### src/rtl/sram_word_controller.sv
`timescale 1ns/1ps
`default_nettype none
// ============================================================================
//  Module   : sram_word_controller
//  Purpose  : MEM-stage controller that performs one 32-bit load or store on
//             a 16-bit asynchronous SRAM as two half-word phases (low, high).
//             Holds the pipeline with o_stall while an access is in flight
//             and returns registered load data when the stall drops.
//  Revision : 1.0  initial release
// ----------------------------------------------------------------------------
//  Parameters
//    BASE_ADDR     byte address mapped to SRAM word 0
//    WAIT_CYCLES   clock cycles per half-word phase (2..15)
//  Ports
//    clk, rst           clock (rising edge), synchronous active-high reset
//    i_mem_r_en         load request from the EXE/MEM register
//    i_mem_w_en         store request from the EXE/MEM register
//    i_addr             byte address (ALU result)
//    i_wdata            store data
//    o_rdata            registered load data
//    o_stall            access in progress, freezes the pipeline
//    o_sram_addr        SRAM half-word address
//    o_sram_dq_out      SRAM write data
//    o_sram_dq_oe       drive enable for the top-level DQ tristate
//    i_sram_dq_in       SRAM read data
//    o_sram_*_n         active-low SRAM strobes (CE, OE, WE, UB, LB)
// ============================================================================
module sram_word_controller #(
  parameter logic [31:0] BASE_ADDR   = 32'd1024,
  parameter int unsigned WAIT_CYCLES = 2
) (
  input  logic        clk,
  input  logic        rst,
  input  logic        i_mem_r_en,
  input  logic        i_mem_w_en,
  input  logic [31:0] i_addr,
  input  logic [31:0] i_wdata,
  output logic [31:0] o_rdata,
  output logic        o_stall,
  output logic [17:0] o_sram_addr,
  output logic [15:0] o_sram_dq_out,
  output logic        o_sram_dq_oe,
  input  logic [15:0] i_sram_dq_in,
  output logic        o_sram_ce_n,
  output logic        o_sram_oe_n,
  output logic        o_sram_we_n,
  output logic        o_sram_ub_n,
  output logic        o_sram_lb_n
);

  localparam logic [3:0] c_last_cnt = 4'(WAIT_CYCLES - 1);

  typedef enum logic [1:0] {
    S_IDLE = 2'd0,
    S_LOW  = 2'd1,
    S_HIGH = 2'd2,
    S_DONE = 2'd3
  } state_t;

  state_t      r_state;
  state_t      w_state_nxt;
  logic [3:0]  r_cnt;
  logic [3:0]  w_cnt_nxt;
  logic        r_is_read;
  logic [16:0] r_widx;
  logic [31:0] r_wdata;
  logic [31:0] r_rdata;

  logic        w_req;
  logic        w_accept;
  logic        w_cap_lo;
  logic        w_cap_hi;
  logic        w_last;
  logic        w_half;
  logic [31:0] w_off;
  logic [16:0] w_widx;
  logic        w_unused_off;

  assign w_req  = i_mem_r_en | i_mem_w_en;
  assign w_last = (r_cnt == c_last_cnt);

  // Modulo-2^32 offset from the base; words beyond 2^17 wrap silently.
  assign w_off        = i_addr - BASE_ADDR;
  assign w_widx       = w_off[18:2];
  assign w_unused_off = ^{w_off[31:19], w_off[1:0]};

  // Stall drops in DONE so the pipeline advances exactly once per access.
  assign o_stall = w_req & (r_state != S_DONE) & ~rst;
  assign o_rdata = r_rdata;

  // --------------------------------------------------------------------------
  // State and datapath registers
  // --------------------------------------------------------------------------
  always_ff @(posedge clk) begin
    if (rst) begin
      r_state   <= S_IDLE;
      r_cnt     <= 4'd0;
      r_is_read <= 1'b0;
      r_widx    <= 17'd0;
      r_wdata   <= 32'd0;
      r_rdata   <= 32'd0;
    end else begin
      r_state <= w_state_nxt;
      r_cnt   <= w_cnt_nxt;
      if (w_accept) begin
        // A request with both enables set is treated as a load.
        r_is_read <= i_mem_r_en;
        r_widx    <= w_widx;
        r_wdata   <= i_wdata;
      end
      if (w_cap_lo) begin
        r_rdata[15:0] <= i_sram_dq_in;
      end
      if (w_cap_hi) begin
        r_rdata[31:16] <= i_sram_dq_in;
      end
    end
  end

  // --------------------------------------------------------------------------
  // Next-state and SRAM strobe decode
  // --------------------------------------------------------------------------
  always_comb begin
    w_state_nxt   = r_state;
    w_cnt_nxt     = r_cnt;
    w_accept      = 1'b0;
    w_cap_lo      = 1'b0;
    w_cap_hi      = 1'b0;
    w_half        = 1'b0;
    o_sram_addr   = 18'd0;
    o_sram_dq_out = 16'd0;
    o_sram_dq_oe  = 1'b0;
    o_sram_ce_n   = 1'b1;
    o_sram_oe_n   = 1'b1;
    o_sram_we_n   = 1'b1;
    o_sram_ub_n   = 1'b1;
    o_sram_lb_n   = 1'b1;

    unique case (r_state)
      S_IDLE: begin
        if (w_req) begin
          w_accept    = 1'b1;
          w_cnt_nxt   = 4'd0;
          w_state_nxt = S_LOW;
        end
      end
      S_LOW, S_HIGH: begin
        w_half      = (r_state == S_HIGH);
        o_sram_addr = {r_widx, w_half};
        o_sram_ce_n = 1'b0;
        o_sram_ub_n = 1'b0;
        o_sram_lb_n = 1'b0;
        if (r_is_read) begin
          o_sram_oe_n = 1'b0;
        end else begin
          o_sram_dq_oe  = 1'b1;
          o_sram_dq_out = w_half ? r_wdata[31:16] : r_wdata[15:0];
          // WE rises on the last wait cycle while address and data are still
          // driven, giving the SRAM its data hold time.
          o_sram_we_n   = w_last;
        end
        if (w_last) begin
          w_cnt_nxt = 4'd0;
          if (w_half) begin
            w_cap_hi    = r_is_read;
            w_state_nxt = S_DONE;
          end else begin
            w_cap_lo    = r_is_read;
            w_state_nxt = S_HIGH;
          end
        end else begin
          w_cnt_nxt = r_cnt + 4'd1;
        end
      end
      S_DONE: begin
        w_state_nxt = S_IDLE;
      end
      default: begin
        w_state_nxt = S_IDLE;
      end
    endcase
  end

endmodule
`default_nettype wire

### config.mk
export PLATFORM = ihp-sg13g2
export DESIGN_NAME = sram_word_controller
export DESIGN_NICKNAME = d
export VERILOG_FILES = /design/src/rtl/sram_word_controller.sv
export SDC_FILE = /design/constraint.sdc
export NUM_CORES = 1
export LEC_CHECK = 0
export ABC_AREA = 0
export BUFFER_PORTS_ARGS = -buffer_cell sg13g2_buf_2
export CAP_MARGIN = 30
export CORE_MARGIN = 22
export CORE_UTILIZATION = 56
export DETAILED_ROUTE_END_ITERATION = 12
export GPL_ROUTABILITY_DRIVEN = 0
export GPL_TIMING_DRIVEN = 0
export PLACE_DENSITY = 0.92
export SETUP_SLACK_MARGIN = 0.2
export SLEW_MARGIN = 20
export SYNTH_ARGS = -nofsm -noshare
export SYNTH_HDL_FRONTEND = slang
export SYNTH_SLANG_ARGS = --single-unit
export TNS_END_PERCENT = 5
### constraint.sdc
create_clock -name clk -period 3.2 [get_ports clk]
set_input_delay 0.48 -clock clk [delete_from_list [all_inputs] [get_ports clk]]
set_output_delay 0.48 -clock clk [all_outputs]
set_load 0.02 [all_outputs]
## Yosys cells after proc, flatten, opt, wreduce, memory -nomap -nowiden

Cells that the tools add are included.

- Output and inout port bits: 73
- Word-level logic and storage cells: 50
- Register bits after elaboration: 88

- Bitwise operators: 4
- Reduce and logical (&&, ||, !) cells: 5
- $add $sub $neg: 2
- Multiplexer cells: 25
- Eq/ne operators: 7

Operators by type and width:

| cell | number |
|---|---|
| 2-to-1 mux 16 bit | 3 |
| subtractor 19 x 11 -> 19 bit (second input constant) | 1 |
| 2-to-1 mux 18 bit | 1 |
| 2-to-1 mux 1 bit | 15 |
| 2-to-1 mux 4 bit | 2 |
| one-hot mux 4 bit (2 select lines) | 1 |
| != test 2 bit (second input constant) | 3 |
| one-hot mux 2 bit (3 select lines) | 1 |
| adder 4 x 1 -> 4 bit (second input constant) | 1 |
| == test 2 bit (second input constant) | 2 |
| == test 4 x 1 -> 1 bit (second input constant) | 1 |
| 2-to-1 mux 2 bit | 2 |
| AND reduction 2 bit | 2 |
| AND 1 bit | 2 |
| == test 2 x 1 -> 1 bit (second input constant) | 1 |
| zero test 2 bit | 1 |
| nonzero test 2 bit | 1 |
| OR reduction 2 bit | 1 |
| inverter 1 bit | 1 |
| bitwise OR 1 bit | 1 |

## Logic depth before layout (Yosys ltp)

Gate-level depths: netlist of the first run.

- Word-level depth: 4
- Depth in mapped cells: 9

## Worst setup path after synthesis of the first run

OpenSTA, ideal clock, no wires.

- Path kind: register -> output
- From: register r_state[0]
- To: output port o_sram_dq_out[10]
- Cell stages (with the launch flop): 8
- Slack: 1,802 ps
- Required time: 2,720 ps
- Arrival: 918 ps
- Path through: dfrbpq_1 buf_8 nand2b_2 buf_8 inv_8 buf_1 nand2_1 a21oi_1

- Cells in the longest elaborated chain, start to end: 4

RTL lines:

| what | line | RTL |
|---|---|---|
| start: declaration | 60 | `state_t r_state;` |
| start signal: assignment | 103 | `r_state <= w_state_nxt;` |
| == test 2 bit | 139, 148 |  |
| 2-to-1 mux 16 bit | 157 | `o_sram_dq_out = w_half ? r_wdata[31:16] : r_wdata[15:0];` |
| 2-to-1 mux 16 bit | 153 | `if (r_is_read) begin` |
| 2-to-1 mux 16 bit * | 139 | `unique case (r_state)` |
| end: declaration | 41 | `output logic [15:0] o_sram_dq_out,` |

Mark *: on every way between the ends. The rest lies on a longest branch, timed or not.

## Worst setup path after layout of the first run

- From: register r_state[0]
- To: output port o_sram_dq_out[14]

The elaborated chain is that of the path after synthesis.

==> impl_metrics.yaml, run 1 <==
global_route:
  grt_first_pass_wirelength_um: 29700
  antenna_found_initial: 0
  grt_max_degree: 17
  track_usage_pct: 10.0
  first_global_vias: 4231
  grt-ovfl-total: 0
critical_path:
  worstPathArrival_ns: 2.01
  timing.rr.end: "r_wdata[27]"
  reg2reg_depth: 10
  startpoint_type: "register"
  cp-end-kind: "primary output"
  crit_type: "register to primary output"
  required_ns: 2.72
  reg2reg_from: "r_state[1]"
  reg2reg_slack_ns: 1.41
  path_max_fanout: 8
final_layout:
  nets: 863
  drive_gt1_share_pct: 26.1
  areaGrowthSynthToFinish_pct: 32.1
  antenna_cells: 0
min_path:
  worstHoldStart: "o_rdata[1]"
  hold-path-endpoint: "o_rdata[1]"
  worstHoldPathCells: 2
  hold_class: "register to register"
detailed_routing:
  vias: 4137
  wl_um: 19600
  wire_per_inst_um: 25.0
  drt_iter0_markers: 202
  drc: 0
  first_pass_iters: 4
  vias_per_cell: 5.27
  ant_nets: 0
yosys:
  synth_compound_area_share_pct: 13.4
  syn_area_per_cell_um2: 16.2
  syn_area_mm2: 0.00806
  seq_area_frac_synth_pct: 53.5
  synthTopCellsByArea: "dfrbpq_1 53%, nand2_1 16%, a21oi_1 10%"
  synth.area.mux_share_pct: 0.450
  synth-seq-cells: 88
  synthTopCellsByCount: "176 x nand2_1, 90 x a21oi_1, 88 x dfrbpq_1, 18 x and2_1, 16 x buf_1"
  ys_types: 33
  yosys_warnings: 1
  synth_comb_area_leader: "simple AND/OR/NAND/NOR gates"
  yosysTopAreaCell: "dfrbpq_1"
  dominantRegCellSynth: "dfrbpq_1"
  synth-simple-area-share_pct: 23.9
  synth_top_cell_area_share_pct: 53.5
  yosysMostFrequentCell: "nand2_1"
  syn_inst: 499
  synth-xor-area-share_pct: 1.44
timing:
  drv_fanout: 1
  hold_violations: 0
  finalCriticalPeriod_ns: 2.49
  report.final.slew_viol_count: 0
  rsz0062_at_grt: "no"
  skew_ns: 0.00572
  fin_setup_tns_ns: 0
  max-slew-margin-rel_pct: 88.5
  holdWs_ns: 0.299
  period_share_pct: 77.9
  worstMarginPinSlew_ns: 0.288
  fmax_mhz: 401
  setup_viol: 0
floorplan:
  rows: 31
  start_util_pct: 57.6
  pin_count: 157
  die-area_mm2: 0.0269
  die_w_um: 164
  taps: 0
  core_mm2: 0.0140
  die_h_um: 164
cts:
  cts_setup_buffers: 0
  ctsResizeCount: 0
  ctsHoldBuffers: 0
  clkSlewWorstSetupHoldPaths_ns: 0.03
  root_buffer: "buf_4"
  clockBufferDepth: 2
  tritoncts: "built"
  cts_max_level: 4
  cts-buffers-inserted: 17
  clk_latency_ns: 0.33
  clkSinkCount: 88
placed_design:
  dpl.hpwl_um: 16200
  port_buffers: 141
status:
  violations: "max-fanout violations"
  status: "complete, but fails checks"
job:
  drv_cap: 0
power:
  vdd_ir_drop_max_uv: 4540
  p_leak_nw: 271
  power_density_mw_per_mm2: 240
  power_w: 0.00256
==> worst max path at each step <==
stage	from	end	slack, ns	cells after the start
after global routing	r_state[0]	o_sram_dq_out[9]	0.54	12
after CTS	r_state[0]	o_sram_dq_out[14]	0.68	12
after detailed placement	r_state[0]	o_sram_dq_out[14]	1.05	12
final	r_state[0]	o_sram_dq_out[14]	0.71	12
after floorplan	r_state[0]	o_sram_dq_out[10]	1.80	7
after global placement	r_state[1]	o_sram_dq_out[9]	1.67	7
==> layout make-up <==
class / count / area, µm²
Sequential cell: 88 / 4310
Fill cell: 664 / 3360
Multi-Input combinational cell: 365 / 3160
Timing Repair Buffer: 174 / 1520
Tie cell: 88 / 639
Buffer: 39 / 543
Clock buffer: 17 / 392
Inverter: 6 / 45.4
Clock inverter: 8 / 43.5
==> layer usage <==
metal	global-route usage [%]	wire, µm	vias to the layer above
Metal1	-	-	2168
Metal2	26.3	10600	1844
Metal3	14.9	8290	120
Metal4	0.241	714	5
Metal5	0	35	-
==> critical path, cell delays in order, from the launching register on <==
cell      delay, ns
dfrbpq_1       0.18
buf_8          0.08
buf_1          0.13
nand2b_2       0.15
buf_8          0.09
buf_1          0.19
inv_8          0.05
buf_1          0.17
buf_1          0.14
buf_1          0.19
nand2_1        0.10
a21oi_1        0.09
buf_2          0.13
==> state kept, by name, summed over array words and instances (netlist names) <==
signal / flops
r_widx: 17
o_rdata: 32
r_wdata: 32
r_cnt: 4
r_is_read: 1
r_state: 2
==> cell families (layout without fill, tap and decap cells) <==
family,after synthesis,count (layout)
xor+xnor,8,8
other cells,1,88
mux,2,2
simple gates,243,243
flops,88,88
compound gates,112,112
buf+inv,45,244
==> power breakdown <==
group	internal [W]	switching, W
clock network	0.000384	0.000276
registers	0.00156	0.0000216
logic	0.000128	0.000185
total	0.00207	0.000483
==> through the flow <==
stage                     utilization (%)  setup WS [ns]  area, µm²  std cells
after global placement               71.2           1.67       9970        727
after detailed placement             72.9           1.05      10200        760
after global routing                 76.0          0.544      10600        785
final                                76.0          0.706      10600        785
after floorplan                         -           1.80       8690        586
after CTS                            76.0          0.685      10600        785
==> layout by cell type, fill, tap and decap left out, types with 2 or more instances in the layout <==
cell | synthesis | layout
a21oi_1 | 90 | 90
a21oi_2 | 10 | 10
and2_1 | 18 | 18
and4_1 | 2 | 2
buf_1 | 16 | 49
buf_2 | 7 | 148
buf_4 | 4 | 5
buf_8 | 11 | 27
dfrbpq_1 | 88 | 88
inv_1 | 5 | 13
mux2_1 | 2 | 2
nand2_1 | 176 | 176
nand2_2 | 10 | 10
nand2b_1 | 5 | 5
nand3_1 | 4 | 4
nand4_1 | 2 | 2
nor2_1 | 11 | 11
nor2b_1 | 3 | 3
nor3_1 | 5 | 5
o21ai_1 | 10 | 10
or2_1 | 2 | 2
tiehi | 1 | 88
xnor2_1 | 4 | 4
xor2_1 | 4 | 4
Power figures use the tool's default switching activity.
==> run 2, diff against run 1 <==
--- a/config.mk
+++ b/config.mk
@@ -9,11 +9,11 @@
 export BUFFER_PORTS_ARGS = -buffer_cell sg13g2_buf_2
 export CAP_MARGIN = 30
 export CORE_MARGIN = 22
-export CORE_UTILIZATION = 56
+export CORE_UTILIZATION = 47
 export DETAILED_ROUTE_END_ITERATION = 12
 export GPL_ROUTABILITY_DRIVEN = 0
 export GPL_TIMING_DRIVEN = 0
-export PLACE_DENSITY = 0.92
+export PLACE_DENSITY = 0.82
 export SETUP_SLACK_MARGIN = 0.2
 export SLEW_MARGIN = 20
 export SYNTH_ARGS = -nofsm -noshare
==> constraint.sdc (replaced) <==
create_clock -name clk -period 2.1 [get_ports clk]
set_input_delay 0.315 -clock clk [delete_from_list [all_inputs] [get_ports clk]]
set_output_delay 0.315 -clock clk [all_outputs]
set_load 0.02 [all_outputs]
==> impl_metrics.yaml, run 2 (synthesis results as in run 1) <==
status:
  status: "complete, but fails checks"
  violations: "max-fanout violations"
critical_path:
  crit_type: "register to primary output"
  reg2reg_slack_ns: 0.37
  startpoint_type: "register"
  crit_slowest_cell: "dfrbpq_2"
  critPathTopFamily: "buffers and inverters"
  crit_path_frequent_cell: "buf_8"
  path_max_fanout: 8
  cp-end-kind: "primary output"
  required_ns: 1.78
  crit_chain: "buf_8 > buf_4 > nand2b_2 > buf_8 > buf_8 > inv_8 > buf_8 > buf_8 > buf_4 > nand2_1 > a21oi_1 > buf_2"
  crit_buf_inv: 9
  slowest_delay_ns: 0.19
  worstPathArrival_ns: 1.53
placed_design:
  port_buffers: 141
  dpl.hpwl_um: 16400
  place_inst: 760
  pre_cts_slack_ns: 0.154
timing:
  max-slew-margin-rel_pct: 87.8
  worst_slack_ns: 0.251
  fin_setup_tns_ns: 0
  fmax_mhz: 541
  hold_violations: 0
  drv_fanout: 1
  skew_ns: 0.00421
  setup_viol: 0
  period_share_pct: 88.1
  rsz0062_at_grt: "yes"
  worstMarginPinSlew_ns: 0.305
  finalCriticalPeriod_ns: 1.85
  report.final.slew_viol_count: 0
  holdWs_ns: 0.152
min_path:
  hold_class: "input pin to register"
floorplan:
  core_mm2: 0.0168
  die-area_mm2: 0.0306
  die_h_um: 175
  pin_count: 157
  die_w_um: 175
  start_util_pct: 48.0
  rows: 34
  taps: 0
detailed_routing:
  wl_um: 19700
  vias: 4102
  ant_nets: 0
  first_pass_iters: 4
  drt_iter0_markers: 192
  drc: 0
  vias_per_cell: 5.18
  wire_per_inst_um: 24.9
final_layout:
  drive_gt1_share_pct: 28.7
  layout.cells.non_filler: 792
  antenna_cells: 0
  areaGrowthSynthToFinish_pct: 34.7
  final_common_cell: "nand2_1"
  final_cell_mix: "175 x nand2_1, 151 x buf_2, 88 x a21oi_1, 88 x tiehi, 87 x dfrbpq_1"
  nets: 870
cts:
  cts-buffers-inserted: 17
  clk_latency_ns: 0.33
  tritoncts: "built"
  cts_max_level: 4
  clockBufferDepth: 2
  clkSlewWorstSetupHoldPaths_ns: 0.04
  root_buffer: "buf_4"
  clkSinkCount: 88
  ctsHoldBuffers: 0
power:
  vdd_ir_drop_max_uv: 5690
  p_leak_nw: 431
  power_density_mw_per_mm2: 363
job:
  drv_cap: 0
global_route:
  antenna_found_initial: 0
  track_usage_pct: 8.79
  grt-ovfl-total: 0
  grt_max_degree: 17
  grt_first_pass_wirelength_um: 29900
  first_global_vias: 4272
-- run 2: metal layers --
layer,share of wire (%),global-route usage (%),wire [µm],vias to the layer above
Metal4,2.0,0.207,386,0
Metal5,0,0,0,-
Metal1,-,-,-,2181
Metal3,45,14.0,8920,64
Metal2,53,21.9,10400,1857
-- run 2: per-stage QoR --
stage | area, µm² | total power (W) | util, %
floorplan | 8690 | 0.00270 | -
global placement | 9970 | 0.00286 | 59.4
detailed placement | 10200 | 0.00291 | 60.9
CTS | 10800 | 0.00394 | 64.2
global route | 10900 | 0.00408 | 64.7
finish | 10900 | 0.00395 | 64.7
-- run 2: area by class of cell --
type                            instances  area, µm²
Sequential cell                        88       4310
Inverter                                6       50.8
Timing Repair Buffer                  181       1670
Clock buffer                           17        392
Buffer                                 39        579
Fill cell                             897       5920
Tie cell                               88        639
Clock inverter                          8       43.5
Multi-Input combinational cell        365       3170
-- run 2: path summary, 6_finish.rpt --
kind | cells after the start | start | to
worst max-delay path | 12 | r_state[0] | o_sram_dq_out[7]
worst min-delay path | 3 | i_addr[5] | r_widx[3]
worst max register to register | 10 | r_state[1] | r_widx[1]
worst min register to register | 2 | r_wdata[10] | r_wdata[10]
-- run 2: report_power, final --
part | total, W | internal, W | switching (W)
Clock | 0.00102 | 0.000586 | 0.000435
Combinational | 0.000514 | 0.000223 | 0.000291
Sequential | 0.00241 | 0.00238 | 0.0000315
-- run 2: what timing repair did --
action | 4_1_cts | 5_1_grt
resized for setup | 20 | 18
pin swaps | 1 | 1
setup endpoints to repair | 32 | 31
setup buffers | 6 | 1
-- run 2: worst register-to-register path, stage delays in order, from the launching register on --
cell and delay, ns:
dfrbpq_1 0.18, buf_8 0.08, buf_4 0.09, nor2_1 0.20
nor2b_1 0.19, buf_8 0.10, buf_1 0.25, buf_8 0.15
buf_1 0.18, nand2_1 0.10, a21oi_1 0.08
